File: src/rtl/fetch_stage_pkg.sv
// Shared types and constants for the instruction-fetch stage and its pipeline register.
package fetch_stage_pkg;

  localparam logic TRUE  = 1'b1;
  localparam logic FALSE = 1'b0;

  typedef logic [31:0] InsnPath;
  typedef logic [31:0] InsnAddrPath;

  typedef enum logic [1:0] {
    FETCH_BOOT = 2'd0,
    FETCH_RUN  = 2'd1,
    FETCH_WAIT = 2'd2,
    FETCH_HOLD = 2'd3
  } FetchStatePath;

  localparam InsnPath     NOP_INSN = 32'h0000_0000;
  localparam InsnAddrPath PC_STEP  = 32'd4;

  // Instruction addresses are word aligned; the two low bits of a redirect are dropped.
  function automatic InsnAddrPath word_align(input InsnAddrPath addr);
    return addr & ~InsnAddrPath'(3);
  endfunction

endpackage

File: src/rtl/fetch_stage_if.sv
// Instruction-memory request/response bus. The fetch stage is the master.
interface fetch_stage_if;
  import fetch_stage_pkg::*;

  logic        imemReq;
  InsnAddrPath imemAddr;
  logic        imemReady;
  InsnPath     imemInsn;

  modport master (output imemReq, output imemAddr, input imemReady, input imemInsn);
  modport slave  (input imemReq, input imemAddr, output imemReady, output imemInsn);

endinterface

File: src/rtl/ifid_reg.sv
// IF/ID pipeline register: load a new instruction, hold, or flush to a bubble.
module ifid_reg
  import fetch_stage_pkg::*;
(
  input  logic        clk,
  input  logic        rst,
  input  logic        load,
  input  logic        bubble,
  input  InsnPath     load_insn,
  input  InsnAddrPath load_pc_plus4,
  output logic        valid,
  output InsnPath     insn,
  output InsnAddrPath pc_plus4
);

  // Bubble wins over load; with neither asserted the register holds.
  always_ff @(posedge clk) begin
    if (rst || bubble) begin
      valid    <= FALSE;
      insn     <= NOP_INSN;
      pc_plus4 <= '0;
    end else if (load) begin
      valid    <= TRUE;
      insn     <= load_insn;
      pc_plus4 <= load_pc_plus4;
    end
  end

endmodule

File: src/rtl/fetch_stage.sv
// Instruction-fetch stage: PC, fetch FSM, one-entry skid buffer and IF/ID register.
module fetch_stage
  import fetch_stage_pkg::*;
#(
  parameter InsnAddrPath RESET_PC  = 32'h0000_0000,
  parameter int          CNT_WIDTH = 32
) (
  input  logic                 clk,
  input  logic                 rst,
  input  logic                 stall,
  input  logic                 brTaken,
  input  InsnAddrPath          brTarget,
  fetch_stage_if.master        imem,
  output logic                 ifidValid,
  output InsnPath              ifidInsn,
  output InsnAddrPath          ifidPcPlus4,
  output logic [CNT_WIDTH-1:0] fetchCount
);

  FetchStatePath        state_reg, state_next;
  InsnAddrPath          pc_reg, pc_next;
  InsnPath              skid_reg;
  logic                 pend_valid_reg, pend_valid_next;
  InsnAddrPath          pend_target_reg, pend_target_next;
  logic [CNT_WIDTH-1:0] count_reg;

  logic        imem_req;
  logic        skid_load;
  logic        count_inc;
  logic        ifid_load;
  logic        ifid_bubble;
  InsnPath     ifid_load_insn;
  InsnAddrPath br_target;
  InsnAddrPath pc_plus4;

  assign br_target = word_align(brTarget);
  assign pc_plus4  = pc_reg + PC_STEP;

  // FSM state register.
  always_ff @(posedge clk) begin
    if (rst) state_reg <= FETCH_BOOT;
    else     state_reg <= state_next;
  end

  // Next-state logic: a miss in RUN waits; a word returned under stall parks in HOLD.
  always_comb begin
    state_next = state_reg;
    unique case (state_reg)
      FETCH_BOOT: state_next = FETCH_RUN;
      FETCH_RUN: begin
        if (!brTaken && !stall && !imem.imemReady) state_next = FETCH_WAIT;
      end
      FETCH_WAIT: begin
        if (imem.imemReady) begin
          if (brTaken || pend_valid_reg || !stall) state_next = FETCH_RUN;
          else                                     state_next = FETCH_HOLD;
        end
      end
      FETCH_HOLD: begin
        if (brTaken || !stall) state_next = FETCH_RUN;
      end
      default: state_next = FETCH_BOOT;
    endcase
  end

  // Output/control logic: PC update, IF/ID control, skid capture and pending redirect.
  always_comb begin
    imem_req         = FALSE;
    pc_next          = pc_reg;
    pend_valid_next  = pend_valid_reg;
    pend_target_next = pend_target_reg;
    skid_load        = FALSE;
    count_inc        = FALSE;
    ifid_load        = FALSE;
    ifid_bubble      = FALSE;
    ifid_load_insn   = imem.imemInsn;
    unique case (state_reg)
      FETCH_BOOT: ifid_bubble = TRUE;
      FETCH_RUN: begin
        imem_req = !stall;
        if (brTaken) begin
          pc_next     = br_target;
          ifid_bubble = TRUE;
        end else if (!stall) begin
          if (imem.imemReady) begin
            ifid_load = TRUE;
            pc_next   = pc_plus4;
            count_inc = TRUE;
          end else begin
            ifid_bubble = TRUE;
          end
        end
      end
      FETCH_WAIT: begin
        imem_req = TRUE;
        if (imem.imemReady) begin
          pend_valid_next = FALSE;
          // A redirect arriving with the data is the newest one, so it beats a pending one.
          if (brTaken) begin
            pc_next     = br_target;
            ifid_bubble = TRUE;
          end else if (pend_valid_reg) begin
            pc_next     = pend_target_reg;
            ifid_bubble = TRUE;
          end else if (!stall) begin
            ifid_load = TRUE;
            pc_next   = pc_plus4;
            count_inc = TRUE;
          end else begin
            skid_load = TRUE;
          end
        end else begin
          // The outstanding access cannot be cancelled, so remember the redirect.
          if (brTaken) begin
            pend_valid_next  = TRUE;
            pend_target_next = br_target;
          end
          if (!stall) ifid_bubble = TRUE;
        end
      end
      FETCH_HOLD: begin
        ifid_load_insn = skid_reg;
        if (brTaken) begin
          pc_next     = br_target;
          ifid_bubble = TRUE;
        end else if (!stall) begin
          ifid_load = TRUE;
          pc_next   = pc_plus4;
          count_inc = TRUE;
        end
      end
      default: ;
    endcase
  end

  // Datapath registers: PC, skid word, pending redirect and fetch counter.
  always_ff @(posedge clk) begin
    if (rst) begin
      pc_reg          <= RESET_PC;
      skid_reg        <= NOP_INSN;
      pend_valid_reg  <= FALSE;
      pend_target_reg <= '0;
      count_reg       <= '0;
    end else begin
      pc_reg          <= pc_next;
      pend_valid_reg  <= pend_valid_next;
      pend_target_reg <= pend_target_next;
      if (skid_load) skid_reg <= imem.imemInsn;
      if (count_inc) count_reg <= count_reg + 1'b1;
    end
  end

  ifid_reg u_ifid_reg (
    .clk           (clk),
    .rst           (rst),
    .load          (ifid_load),
    .bubble        (ifid_bubble),
    .load_insn     (ifid_load_insn),
    .load_pc_plus4 (pc_plus4),
    .valid         (ifidValid),
    .insn          (ifidInsn),
    .pc_plus4      (ifidPcPlus4)
  );

  assign imem.imemReq  = imem_req;
  assign imem.imemAddr = pc_reg;
  assign fetchCount    = count_reg;

endmodule

File: src/flat_wrapper.sv
// flat-port wrapper written by rule: the top's interface ports become plain ports
module fetch_stage_flat import fetch_stage_pkg::*;
#(
  parameter InsnAddrPath RESET_PC  = 32'h0000_0000,
  parameter int          CNT_WIDTH = 32
)
  (clk, rst, stall, brTaken, brTarget, ifidValid, ifidInsn, ifidPcPlus4, fetchCount, imem_imemReq, imem_imemAddr, imem_imemReady, imem_imemInsn);
  fetch_stage_if imem_i ();
  input  logic clk;
  input  logic rst;
  input  logic stall;
  input  logic brTaken;
  input  InsnAddrPath brTarget;
  output logic ifidValid;
  output InsnPath ifidInsn;
  output InsnAddrPath ifidPcPlus4;
  output logic [CNT_WIDTH-1:0] fetchCount;
  output wire logic [$bits(imem_i.imemReq)-1:0] imem_imemReq;
  output wire logic [$bits(imem_i.imemAddr)-1:0] imem_imemAddr;
  input wire logic [$bits(imem_i.imemReady)-1:0] imem_imemReady;
  input wire logic [$bits(imem_i.imemInsn)-1:0] imem_imemInsn;
  assign imem_imemReq = imem_i.imemReq;
  assign imem_imemAddr = imem_i.imemAddr;
  assign imem_i.imemReady = imem_imemReady;
  assign imem_i.imemInsn = imem_imemInsn;
  fetch_stage #(.RESET_PC(RESET_PC), .CNT_WIDTH(CNT_WIDTH)) u_core (.clk(clk), .rst(rst), .stall(stall), .brTaken(brTaken), .brTarget(brTarget), .imem(imem_i), .ifidValid(ifidValid), .ifidInsn(ifidInsn), .ifidPcPlus4(ifidPcPlus4), .fetchCount(fetchCount));
endmodule
File: config.mk
export PLATFORM = asap7
export DESIGN_NAME = fetch_stage_flat
export DESIGN_NICKNAME = d
export VERILOG_FILES = /design/src/rtl/fetch_stage_pkg.sv /design/src/rtl/fetch_stage_if.sv /design/src/rtl/ifid_reg.sv /design/src/rtl/fetch_stage.sv /design/src/flat_wrapper.sv
export SDC_FILE = /design/constraint.sdc
export NUM_CORES = 1
export LEC_CHECK = 0
export BUFFER_PORTS_ARGS = -buffer_cell BUFx2_ASAP7_75t_R
export CORE_MARGIN = 2.5
export CORE_UTILIZATION = 35
export CORNER = TC
export CTS_CLUSTER_SIZE = 12
export DETAILED_ROUTE_END_ITERATION = 10
export PLACE_DENSITY = 0.52
export SETUP_SLACK_MARGIN = 10.0
export SLEW_MARGIN = 40
export SYNTH_ARGS = -nofsm -noshare
export SYNTH_HDL_FRONTEND = slang
export SYNTH_SLANG_ARGS = --single-unit
export TNS_END_PERCENT = 10
File: constraint.sdc
# times in ps, capacitances in fF
create_clock -name clk -period 560 [get_ports clk]
set_input_delay 140 -clock clk [delete_from_list [all_inputs] [get_ports clk]]
set_output_delay 140 -clock clk [all_outputs]
set_load 2 [all_outputs]
File: asap7_excerpts/config.mk
# Excerpt of asap7/config.mk
# The design's config.mk overrides what is set with ?=.
export DONT_USE_CELLS          = *x1p*_ASAP7* *xp*_ASAP7*
export DONT_USE_CELLS          += SDF* ICG*
export MIN_ROUTING_LAYER       ?= M2
export MIN_CLK_ROUTING_LAYER   ?= M4
export MAX_ROUTING_LAYER       ?= M7
File: asap7_excerpts/tech.lef
# Excerpt of asap7/lef/asap7_tech_1x_201209.lef
LAYER M2
  TYPE ROUTING ;
  DIRECTION HORIZONTAL ;
  WIDTH 0.018 ;
  PITCH 0.045 0.036 ;
END M2
LAYER M3
  TYPE ROUTING ;
  DIRECTION VERTICAL ;
  PITCH 0.036 ;
  WIDTH 0.018 ;
END M3
LAYER M4
  TYPE ROUTING ;
  DIRECTION HORIZONTAL ;
  PITCH 0.048 ;
  WIDTH 0.024 ;
END M4
LAYER M5
  TYPE ROUTING ;
  DIRECTION VERTICAL ;
  PITCH 0.048 ;
  WIDTH 0.024 ;
END M5
LAYER M6
  TYPE ROUTING ;
  DIRECTION HORIZONTAL ;
  PITCH 0.064 ;
  WIDTH 0.032 ;
END M6
LAYER M7
  TYPE ROUTING ;
  DIRECTION VERTICAL ;
  PITCH 0.064 ;
  WIDTH 0.032 ;
  TYPE ROUTING ;
  DIRECTION VERTICAL ;
END M7
# Excerpt of asap7/lef/asap7sc7p5t_28_R_1x_220121a.lef
SITE asap7sc7p5t
  CLASS CORE ;
  SIZE 0.054 BY 0.270 ;
END asap7sc7p5t
File: asap7_excerpts/setRC.tcl
# Excerpt of asap7/setRC.tcl
# Resistance in kohm and capacitance in fF, per um of wire. Final timing uses extracted values instead.
set_layer_rc -layer M2 -resistance 4.62311E-02 -capacitance 1.84542E-01
set_layer_rc -layer M3 -resistance 3.63251E-02 -capacitance 1.53955E-01
set_layer_rc -layer M4 -resistance 2.03083E-02 -capacitance 1.89434E-01
set_layer_rc -layer M5 -resistance 1.93005E-02 -capacitance 1.71593E-01
set_layer_rc -layer M6 -resistance 1.18619E-02 -capacitance 1.76146E-01
set_layer_rc -layer M7 -resistance 1.25311E-02 -capacitance 1.47030E-01
set_wire_rc -signal -resistance 3.23151E-02 -capacitance 1.73323E-01
set_wire_rc -clock -resistance 5.13971E-02 -capacitance 1.44549E-01
File: asap7_excerpts/cells.lib
/* Parts of the Liberty data used for synthesis and timing (excerpt, values as in the source). It
   holds, for a selection of cell families, the type with the most instances after synthesis (run
   1). Some cells of the worst setup path after layout (run 1) are included. Some of that path's
   arcs have their delay table, in full. The other tables are samples, cut to their first index
   points. Units and nominal conditions, the same in each file, are given once. Other cells,
   attributes and tables are omitted. */
/* asap7/lib/NLDM/asap7sc7p5t_INVBUF_RVT_TT_nldm_220122.lib.gz */
library (asap7sc7p5t_INVBUF_RVT_TT_nldm_211120) {
  delay_model : table_lookup;
  capacitive_load_unit (1,ff);
  leakage_power_unit : "1pW";
  time_unit : "1ps";
  voltage_unit : "1V";
  nom_temperature : 25;
  nom_voltage : 0.7;
  operating_conditions (PVT_0P7V_25C) {
    process : 1;
    temperature : 25;
    voltage : 0.7;
  }
  lu_table_template (delay_template_7x7_x1) {
    variable_1 : input_net_transition;
    variable_2 : total_output_net_capacitance;
  }
  cell (BUFx2_ASAP7_75t_R) {
    area : 0.0729;
    pin (Y) {
      direction : output;
      function : "A";
      timing () {
        related_pin : "A";
        timing_sense : positive_unate;
        timing_type : combinational;
        cell_fall (delay_template_7x7_x1) {
          index_1 ("5, 10, 20, 40, 80, 160, 320");
          index_2 ("1.44, 2.88, 5.76, 11.52, 23.04, 46.08, 92.16");
          values ( \
            "18.469, 21.5177, 26.7805, 36.4587, 55.2937, 92.8053, 167.651", \
            "20.1543, 23.2247, 28.4881, 38.1668, 57.0363, 94.5265, 169.396", \
            "23.8343, 26.8191, 32.0155, 41.7962, 60.6564, 98.2173, 173.081", \
            "30.2713, 33.4216, 38.7057, 48.4234, 67.1997, 104.667, 179.54", \
            "39.1506, 42.5447, 48.1008, 57.9234, 76.8625, 114.324, 189.127", \
            "51.4428, 55.2048, 61.1634, 71.2342, 90.1515, 127.804, 202.553", \
            "67.8243, 72.1925, 78.8022, 89.4095, 108.375, 145.638, 220.33" \
          );
        }
      }
    }
    pin (A) {
      direction : input;
      capacitance : 0.534279;
    }
  }
  cell (INVx1_ASAP7_75t_R) {
    area : 0.04374;
    leakage_power () {
      value : 51.1588;
    }
    pin (Y) {
      direction : output;
      function : "!A";
    }
    pin (A) {
      direction : input;
      capacitance : 0.619928;
    }
  }
}
/* asap7/lib/NLDM/asap7sc7p5t_OA_RVT_TT_nldm_211120.lib.gz */
library (asap7sc7p5t_OA_RVT_TT_nldm_211120) {
  lu_table_template (delay_template_7x7_x1) {
    variable_1 : input_net_transition;
    variable_2 : total_output_net_capacitance;
  }
  cell (OA211x2_ASAP7_75t_R) {
    area : 0.11664;
    leakage_power () {
      value : 158.446;
    }
    pin (Y) {
      direction : output;
      function : "(A1 * B * C) + (A2 * B * C)";
    }
    pin (A1) {
      direction : input;
      capacitance : 0.488092;
    }
    pin (A2) {
      direction : input;
      capacitance : 0.516908;
    }
    pin (B) {
      direction : input;
      capacitance : 0.393812;
    }
    pin (C) {
      direction : input;
      capacitance : 0.404454;
    }
  }
  cell (OAI21x1_ASAP7_75t_R) {
    area : 0.11664;
    pin (Y) {
      direction : output;
      function : "(!A1 * !A2) + (!B)";
      timing () {
        related_pin : "A2";
        timing_sense : negative_unate;
        timing_type : combinational;
        cell_fall (delay_template_7x7_x1) {
          index_1 ("5, 10, 20, 40, 80, 160, 320");
          index_2 ("0.72, 1.44, 2.88, 5.76, 11.52, 23.04, 46.08");
          values ( \
            "7.93771, 10.0274, 14.1564, 22.3488, 38.6922, 71.3622, 136.674", \
            "9.15038, 11.2579, 15.4091, 23.6117, 39.9646, 72.624, 137.934", \
            "11.1191, 13.4981, 17.8524, 26.0543, 42.4635, 75.1129, 140.378", \
            "14.0621, 16.9359, 21.9755, 30.9006, 47.2554, 79.7916, 145.194", \
            "17.9028, 21.7487, 28.0838, 38.6772, 56.7831, 89.4328, 155.082", \
            "22.6691, 27.8013, 36.4449, 50.1675, 72.1214, 108.749, 174.267", \
            "28.2211, 35.3071, 47.0391, 65.5644, 94.2023, 138.655, 212.516" \
          );
        }
      }
    }
    pin (A1) {
      direction : input;
      capacitance : 1.1124;
    }
    pin (A2) {
      direction : input;
      capacitance : 0.952497;
    }
    pin (B) {
      direction : input;
      capacitance : 1.25069;
    }
  }
}
/* asap7/lib/NLDM/asap7sc7p5t_SEQ_RVT_TT_nldm_220123.lib */
library (asap7sc7p5t_SEQ_RVT_TT_nldm_220123) {
  lu_table_template (delay_template_7x7) {
    variable_1 : input_net_transition;
    variable_2 : total_output_net_capacitance;
  }
  power_lut_template (passive_power_template_7x1) {
    variable_1 : input_transition_time;
  }
  cell (DFFHQNx1_ASAP7_75t_R) {
    area : 0.2916;
    leakage_power () {
      value : 229.737;
    }
    pin (QN) {
      direction : output;
      function : "IQN";
      timing () {
        related_pin : "CLK";
        timing_sense : non_unate;
        timing_type : rising_edge;
        cell_rise (delay_template_7x7) {
          index_1 ("5, 10, 20, 40, 80, 160, 320");
          index_2 ("0.72, 1.44, 2.88, 5.76, 11.52, 23.04, 46.08");
          values ( \
            "46.8856, 51.7585, 59.6949, 73.0025, 96.6372, 142.289, 233.065", \
            "48.6113, 53.4897, 61.4278, 74.7336, 98.3684, 144.016, 234.801", \
            "51.8696, 56.7494, 64.6866, 77.9935, 101.628, 147.28, 238.056", \
            "57.2704, 62.1524, 70.0953, 83.3979, 107.046, 152.682, 243.462", \
            "64.7174, 69.5804, 77.5282, 90.8352, 114.478, 160.117, 250.894", \
            "74.8327, 79.7006, 87.6505, 100.964, 124.6, 170.263, 261.046", \
            "88.0252, 92.9301, 100.866, 114.184, 137.832, 183.475, 274.383" \
          );
        }
      }
    }
    pin (CLK) {
      direction : input;
      capacitance : 0.474736;
      internal_power () {
        when : "(!D * !QN)";
        fall_power (passive_power_template_7x1) {
          index_1 ("5, 10, 20");
          values ( \
            "0.573837, 0.570405, 0.564506" \
          );
        }
      }
    }
    pin (D) {
      direction : input;
      capacitance : 0.558822;
    }
    ff (IQN,IQNN) {
      clocked_on : "CLK";
      next_state : "!D";
    }
  }
}
/* asap7/lib/NLDM/asap7sc7p5t_SIMPLE_RVT_TT_nldm_211120.lib.gz */
library (asap7sc7p5t_SIMPLE_RVT_TT_nldm_211120) {
  cell (NAND2x1_ASAP7_75t_R) {
    area : 0.08748;
    leakage_power () {
      value : 91.2355;
    }
    pin (Y) {
      direction : output;
      function : "(!A) + (!B)";
    }
    pin (A) {
      direction : input;
      capacitance : 0.990183;
    }
    pin (B) {
      direction : input;
      capacitance : 0.990331;
    }
  }
}
# --- Word-level counts from Yosys, hierarchy flattened ---
# Cells that the tools add are included.
word_totals:
  word_cells: 76
  input_bits: 69
  output_inout_bits: 130
  reg_bits: 194
op_classes:
  muxes: 40
  n_bitwise: 1
  n_reduce_logical: 16
  addsub: 2
  n_eq_ne: 8
op_table:
  columns: ["cell", "n"]
  rows:
  - ["$mux 32", 9]
  - ["$pmux 32 s3", 1]
  - ["$add 32x1->32 const B", 1]
  - ["$add 32x3->32 const B", 1]
  - ["$mux 1", 22]
  - ["$mux 2", 4]
  - ["$pmux 2 s4", 1]
  - ["$ne 3x3->1 const B", 2]
  - ["$reduce_and 3->1", 2]
  - ["$eq 2x2->1 const B", 2]
  - ["$logic_or 1x1->1", 4]
  - ["$ne 2x1->1 const B", 2]
  - ["$pmux 1 s4", 1]
  - ["$reduce_and 4->1", 1]
  - ["$logic_not 1->1", 3]
  - ["$pmux 1 s3", 1]
  - ["$reduce_bool 3->1", 1]
  - ["$eq 2x1->1 const B", 1]
  - ["$logic_and 1x1->1", 2]
  - ["$logic_not 2->1", 1]
  - ["$ne 2x2->1 const B", 1]
  - ["$pmux 1 s2", 1]
  - ["$reduce_and 2->1", 1]
  - ["$reduce_bool 2->1", 1]
  - ["$not 1->1", 1]

# --- Longest topological paths before layout ---
# Gate-level depths: netlist (run 1).
depth:
  word_depth: 6
  depth_mapped: 9
  ltp_nobuf: 7

# --- Modules after synthesis ---
# From an unflattened synthesis (run 1), not the netlist that was laid out.
unflattened:
  cells_unflattened: 1223
  area_unflattened_um2: 151.063
by_module_without_submodules:
  columns: ["module", "seq_area_each_um2", "area_per_inst_um2", "cells_each", "n_inst"]
  rows:
  - ["fetch_stage", 37.033, 108.679, 878, 1]
  - ["ifid_reg", 18.954, 42.384, 345, 1]

# --- Worst setup path before layout (run 1) ---
# Ideal clock, no wire load.
synth_timing:
  kind: "input -> register"
  start: "in imem_imemReady"
  end: "reg u_core.count_reg[24] (netlist: u_core.fetchCount[24])"
  cell_stages: 8
  setup_time_ps: 20.8
  t_required_ps: 539.2
  n_path_buf: 1
  path_slack_ps: 152.0
  arrival_time_ps: 387.2
  path_cell_list: "INVx1 > OR3x1 > AO21x1 > OR3x1 > OR4x1 > BUFx2 > OR3x1 > AOI21x1"
synth_between:
  elab_chain_cells: 4
synth_lines:
  columns: ["item", "line", "rtl"]
  rows:
  - ["from (decl)", "flat_wrapper.sv:20", "input wire logic [$bits(imem_i.imemReady)-1:0] imem_imemReady;"]
  - ["$mux 1", "fetch_stage.sv:85", "if (imem.imemReady) begin"]
  - ["$mux 1", "fetch_stage.sv:84", "end else if (!stall) begin"]
  - ["$mux 1", "fetch_stage.sv:81", "if (brTaken) begin"]
  - ["$pmux 1 s3 *", "fetch_stage.sv:77", "unique case (state_reg)"]
  - ["to (signal assigned)", "fetch_stage.sv:149", "if (count_inc) count_reg <= count_reg + 1'b1;"]
  - ["to (decl)", "fetch_stage.sv:25", "logic [CNT_WIDTH-1:0] count_reg;"]
# Every way passes the cells marked *; elsewhere a longest branch is shown, timed or not.
# A chain may end at the register's enable or synchronous reset.

# --- Worst setup path in the final report (run 1) ---
layout_timing:
  start: "reg u_core.state_reg[0]"
  end: "out imem_imemReq"
layout_between:
  elab_chain_cells: 2
layout_lines:
  columns: ["item", "line", "rtl"]
  rows:
  - ["from (decl)", "fetch_stage.sv:20", "FetchStatePath state_reg, state_next;"]
  - ["from (signal assigned)", "fetch_stage.sv:42", "else state_reg <= state_next;"]
  - ["$eq 2x2->1 / $eq 2x1->1 (equally long branches)", "fetch_stage.sv:77", null]
  - ["$pmux 1 s2 *", "fetch_stage.sv:77", null]
  - ["to (decl)", "flat_wrapper.sv:18", "output wire logic [$bits(imem_i.imemReq)-1:0] imem_imemReq;"]
# Marks and branches as above.

# --- Use of the excerpt's cells after synthesis (run 1) ---
synth_cells_by_type:
  columns: ["lib_cell", "n", "total_area_um2"]
  rows:
  - ["DFFHQNx1", 190, 55.404]
  - ["OA211x2", 150, 17.496]
  - ["INVx1", 150, 6.561]
  - ["NAND2x1", 116, 10.148]
  - ["BUFx2", 94, 6.853]
  - ["OAI21x1", 35, 4.082]
  - ["types not in the excerpt (26)", 444, 44.279]
  - ["all cells", 1179, 144.823]

# --- Cell delays on the worst setup path of the routed design (run 1) ---
# Loads are pin plus wire capacitance. Wire resistance can move a delay away from a plain table lookup.
layout_path_start:
  kind: "register -> output"
  launch_clk_at_ps: 88.9
layout_arcs:
  columns: ["lib_cell", "arc", "edge_in_out", "input_wire_delay_ps", "in_slew_ps", "output_load_fF", "arc_delay_ps"]
  rows:
  - ["DFFHQNx1", "CLK to QN", "rise to rise", 0.0, 17.3, 10.23, 94.5]
  - ["INVx1", "A to Y", "rise to fall", 1.4, 103.4, 5.57, 50.5]
  - ["NAND2x1", "A to Y", "fall to rise", 0.5, 61.3, 1.60, 31.3]
  - ["OAI21x1", "A2 to Y", "rise to fall", 0.1, 32.3, 1.18, 14.6]
  - ["BUFx2", "A to Y", "fall to fall", 0.2, 20.9, 2.24, 25.7]
layout_capture:
  arrival_time_ps: 307.9
  t_required_ps: 420.0
  path_slack_ps: 112.1

==> results.cfg, run 1 <==
[die]
die_h_microns = 25.3
initial_core_util = 0.358
ioPinCount = 199
num_rows = 74
core-area_sq_um = 405
die_area_sq_um = 642
fp.dieW_microns = 25.3

[power]
ir_drop_v = 0.00189
leakage_nw = 158
p_comb_frac = 0.138
p_sw_frac = 0.249
p_total_mw = 0.922
switchingPower_mw = 0.230
clockPowerShare = 0.395
power.density_nw_per_um2 = 5620
p_int_mw = 0.692
power_frac_seq = 0.467

[synth]
ys_top_cells_by_area = DFFHQNx1 38%, OA211x2 12%, NAND2x1 7.0%, BUFx2 4.7%, AO21x1 4.5%
synthTopCellsByCount = 190 x DFFHQNx1, 150 x INVx1, 150 x OA211x2
yosysSeqAreaShare = 0.383
synth_compound_area_frac = 0.265
yosys.area.top_type_share = 0.383
synth_largest_area_cell = DFFHQNx1
yosysWarnings = 1
yosys.area_share.adder = 0
syn_inst = 1179
netlist_area_sq_um = 145
synthXorXnorAreaFrac = 0.0270
synth_comb_area_leader = compound AO/OA/AOI/OAI gates
avgSynthCellArea_sq_um = 0.123
yosys_most_used_dff = DFFHQNx1
yosysMostFrequentCell = DFFHQNx1
synth_cell_type_count = 32
synthArstFlopShare = 0
yosys.area_share.simple = 0.230
synth_seq_cells = 190

[sta]
fin_skew_ps = 7.07
setup_viol_count_final = 0
fin_crit_sh = 0.800
setup_ws_ps = 112
tns_ps = 0
fin_crit_ps = 448
drv_slew = 0
max_freq_ghz = 2.23
rsz0062_at_grt = false
hold_viol_final = 0
holdWs_ps = 58.6
slew_headroom = 0.549
tightest_slew_ps = 144

[setup_path]
critical_path_required_ps = 420
reg2reg_to = u_core.imem.imemAddr[30]$_SDFFE_PP0P_
crit_slowest_cell = DFFHQNx1
arrival_ps = 308
timing.rr.start = u_core.imem.imemAddr[2]$_SDFFE_PP0P_
critPathBufInv = 2
crit_type = register to primary output
cp_cell_sequence = INVx1 -> NAND2x1 -> OAI21x1 -> BUFx2
cp-end-kind = primary output
worst_setup_path_start_kind = register
max_stage_delay_ps = 94
reg2reg_slack_ps = 144
worst-path-max-fanout = 13
r2r_cells = 7
crit_family = flip-flops

[grt]
grt_overflow = 0
grt_pass1_wl_mm = 5.86
grt_pass1_vias = 9526
track_usage = 0.0734
grt_max_degree = 71

[hold_path]
hold_depth = 1
hold_path_end = u_core.fetchCount[24]$_SDFFE_PP0P_
hp-start = u_core.fetchCount[24]$_SDFFE_PP0P_
worst_hold_path_type = register to register

[cts]
cts_setup_buffers = 0
htreeDepth = 4
clk_pin_slew_worst_paths_ps = 19
holdBufCountCts = 0
cts_buffers = 17
cts_resized = 0
clock-root-buffer = BUFx4
tritoncts = built
clkSinkCount = 190
cts_max_path_buffers = 2
clock_latency_ps = 91

[placement]
hpwl_mm = 2.88
io_buffer_count = 192
gp_congestion = 0.561
dpl.cell_count = 1444
post_dp_cell_area_sq_um = 158
dp_slack_ps = 78.9

[finish]
fin_util = 0.405
area_delta_synth_final_pct = 13.2
nets = 1384
drive_gt1_frac = 0.412
fin_area_sq_um = 164
n_antenna_cell = 0
fin_cells = 1472

[detailed_routing]
drt_iter0_drc = 333
vias = 11015
vias_per_cell = 7.48
detail_route.drc_violations = 0
ant_nets = 0
wirelength_mm = 4.04
dr.pass1.iters = 4
wl_per_cell_microns = 2.74

[run]
maxCapViolCount = 0

[run_status]
status = finished, final reports clean
-- cell usage in the layout, fill, tap and decap left out, drive strengths merged, types with 5 or more instances in the layout --
| cell type | count |
|---|---|
| AND2 | 29 |
| AND3 | 29 |
| AND4 | 5 |
| AO21 | 75 |
| AO221 | 20 |
| AO32 | 11 |
| AOI21 | 8 |
| BUF | 237 |
| DFFHQN | 190 |
| INV | 151 |
| NAND2 | 116 |
| NOR2 | 44 |
| OA21 | 34 |
| OA211 | 150 |
| OAI21 | 35 |
| OR2 | 67 |
| OR3 | 53 |
| OR4 | 25 |
| OR5 | 5 |
| XNOR2 | 23 |
-- final cells by class --
class                      count  area (sq um)
tie                            4         0.175
tap                          148          4.32
fill                        2104           241
sequential                   190          55.4
clock buffer                  27          5.77
timing repair buffer         210          15.9
multi-input combinational    742          75.7
clock inverter                 1        0.0729
inverter                     150          6.59
-- logic make-up (layout without fill, tap and decap cells) --
logic type / Yosys count / count (layout)
AOI/OAI and AO/OA: 344 / 344
buffers and inverters: 246 / 388
DFF: 190 / 190
other: 1 / 4
and+or+nand+nor: 374 / 374
xor gates and xnor gates: 24 / 24
-- layer usage --
metal  wire, microns  GRT usage
M4               459     0.0402
M6                 0          0
M3              1740      0.131
M2              1640      0.164
M7                 0          0
M5               193     0.0258
-- worst max path at each step --
| stage | startpoint | endpoint | slack [ps] | cells after the start |
|---|---|---|---|---|
| 5_1_grt | u_core.state_reg[0]$_SDFFE_PP0P_ | imem_imemReq | 95 | 4 |
| 3_5_place_dp | imem_imemReady | u_core.fetchCount[26]$_SDFFE_PP0P_ | 79 | 8 |
| 3_3_place_gp | imem_imemReady | u_core.fetchCount[26]$_SDFFE_PP0P_ | 81 | 8 |
| 6_report | u_core.state_reg[0]$_SDFFE_PP0P_ | imem_imemReq | 112 | 4 |
| 4_1_cts | u_core.state_reg[0]$_SDFFE_PP0P_ | imem_imemReq | 107 | 4 |
| 2_1_floorplan | imem_imemReady | u_core.fetchCount[24]$_SDFFE_PP0P_ | 152 | 8 |
-- power by group through the flow --
| stage | Clock (mW) | Combinational, mW | Sequential [mW] |
|---|---|---|---|
| 2_1_floorplan | 0 | 0.102 | 0.439 |
| 3_3_place_gp | 0 | 0.128 | 0.445 |
| 3_5_place_dp | 0 | 0.128 | 0.445 |
| 4_1_cts | 0.370 | 0.129 | 0.431 |
| 5_1_grt | 0.381 | 0.134 | 0.430 |
| 6_report | 0.364 | 0.127 | 0.431 |
Power figures use the tool's default switching activity.
==> inputs of run 2 (changes only) <==
==> constraint.sdc (replaced) <==
# times in ps, capacitances in fF
create_clock -name clk -period 420 [get_ports clk]
set_input_delay 105 -clock clk [delete_from_list [all_inputs] [get_ports clk]]
set_output_delay 105 -clock clk [all_outputs]
set_load 2 [all_outputs]
==> run 2 against run 1 <==
Net effect: clock skew shrank 0.71 ps; sequential power grew 32%; routed wire length shrank 0.35%; via count grew 0.94%; combinational power grew 45%; clock power grew 37%; core utilization grew 0.81 points; non-clock buffer count grew 26; final cell count grew 2.0%; count of clock-buffer cells in the layout grew 1; sequential share of layout area shrank 0.67 points; largest power group unchanged.
==> results.cfg, run 2 (synthesized netlist as in run 1, its figures left out) <==
[sta]
fin_crit_sh = 0.936
rsz0062_at_grt = false
setup_viol_count_final = 0
slew_headroom = 0.601
tns_ps = 0
hold_viol_final = 0
fin_crit_ps = 393
max_freq_ghz = 2.54
fin_skew_ps = 6.36
drv_slew = 0
tightest_slew_ps = 128

[setup_path]
max_stage_delay_ps = 68
cp-end-kind = register
cp_cell_sequence = OR5x1 -> OR3x1 -> OR3x1 -> OR3x1 -> XNOR2x1 -> OA211x2 -> OA21x2
worst-path-max-fanout = 8
crit_slowest_cell = OR5x1
timing.rr.start = u_core.imem.imemAddr[3]$_SDFFE_PP0P_
r2r_cells = 7
critPathBufInv = 0
worst_setup_path_start_kind = register
path_common_cell = OR3x1
reg2reg_to = u_core.imem.imemAddr[30]$_SDFFE_PP0P_
arrival_ps = 476
crit_type = register to register
critical_path_required_ps = 503
crit_family = simple AND/OR/NAND/NOR gates
reg2reg_slack_ps = 27

[hold_path]
worst_hold_path_type = input pin to register
hold_path_end = u_core.pend_target_reg[20]$_SDFFE_PP0P_
hp-start = brTarget[20]
hold_depth = 2

[die]
die_h_microns = 25.3
initial_core_util = 0.358
fp.dieW_microns = 25.3
core-area_sq_um = 405
die_area_sq_um = 642
num_rows = 74
ioPinCount = 199

[finish]
fin_util = 0.413
n_antenna_cell = 0
area_delta_synth_final_pct = 15.5
final_common_cell = BUFx2
drive_gt1_frac = 0.425
fin_area_sq_um = 167
final_cell_mix = 194 x BUFx2, 190 x DFFHQNx1, 150 x OA211x2
nets = 1410

[placement]
post_dp_cell_area_sq_um = 161
gp_congestion = 0.570
io_buffer_count = 192
hpwl_mm = 2.93

[detailed_routing]
detail_route.drc_violations = 0
routed-wl-m3_mm = 1.76
drt_iter0_drc = 277
vias_per_cell = 7.41
m2Wirelength_mm = 1.67
vias = 11118
wirelength_mm = 4.02
wl_per_cell_microns = 2.68
wl_m4_microns = 429
dr.pass1.iters = 4
routed.top_layer = M5
ant_nets = 0

[power]
ir_drop_v = 0.00283
leakage_nw = 164
power.density_nw_per_um2 = 7490

[cts]
clk_pin_slew_worst_paths_ps = 20
cts_buffers = 17
clock-root-buffer = BUFx4
cts_setup_buffers = 0
clkSinkCount = 190
cts_resized = 0
cts_max_path_buffers = 2
htreeDepth = 4
clock_latency_ps = 90
holdBufCountCts = 0
tritoncts = built

[run]
maxCapViolCount = 0

[grt]
grt_overflow = 0
grt_pass1_vias = 9812
track_usage = 0.0732
grt_max_degree = 73
grt_pass1_wl_mm = 5.88

[run_status]
status = finished, final reports clean
## run 2: changes by cell type in the layout (fill, tap and decap cells not counted), sizes merged
cell | before | now
BUF | 237 | 264
INV | 151 | 153
## run 2: metrics by stage
stage          std cells  power (mW)  worst slack [ps]  hold slack (ps)
2_1_floorplan       1182       0.722              47.0             54.7
3_3_place_gp        1469       0.772              31.7             57.2
3_5_place_dp        1469       0.772              29.8             57.5
4_1_cts             1500        1.26              30.0             42.2
5_1_grt             1501        1.29              20.4             38.8
6_report            1501        1.25              27.0             47.0
## run 2: worst max-delay path by stage
stage	startpoint	endpoint	slack (ps)	cells after the start
after detailed placement	imem_imemReady	u_core.fetchCount[26]$_SDFFE_PP0P_	30	8
after global routing	u_core.imem.imemAddr[3]$_SDFFE_PP0P_	u_core.imem.imemAddr[30]$_SDFFE_PP0P_	20	7
after floorplan	imem_imemReady	u_core.fetchCount[24]$_SDFFE_PP0P_	47	8
final	u_core.imem.imemAddr[3]$_SDFFE_PP0P_	u_core.imem.imemAddr[30]$_SDFFE_PP0P_	27	7
after global placement	imem_imemReady	u_core.fetchCount[30]$_SDFFE_PP0P_	32	9
after CTS	u_core.imem.imemAddr[3]$_SDFFE_PP0P_	u_core.imem.imemAddr[30]$_SDFFE_PP0P_	30	7
## run 2: area by class of cell
type,count,area (sq um)
clock buffer,28,5.93
clock inverter,3,0.292
fill,2134,237
inverter,150,6.59
multi-input combinational,742,75.7
sequential,190,55.4
tap,148,4.32
tie,4,0.175
timing repair buffer,236,18.8
## run 2: power by group
| part | leakage, nW | internal, mW | switching, mW |
|---|---|---|---|
| Sequential | 41.8 | 0.556 | 0.0128 |
| Clock | 9.24 | 0.297 | 0.203 |
| Combinational | 113 | 0.0866 | 0.0970 |
## run 2: routing by layer
metal / vias up / track usage
M7: - / 0
M6: 0 / 0
M5: 0 / 0.0225
M4: 124 / 0.0376
M3: 595 / 0.135
M2: 6061 / 0.164
M1: 4338 / -
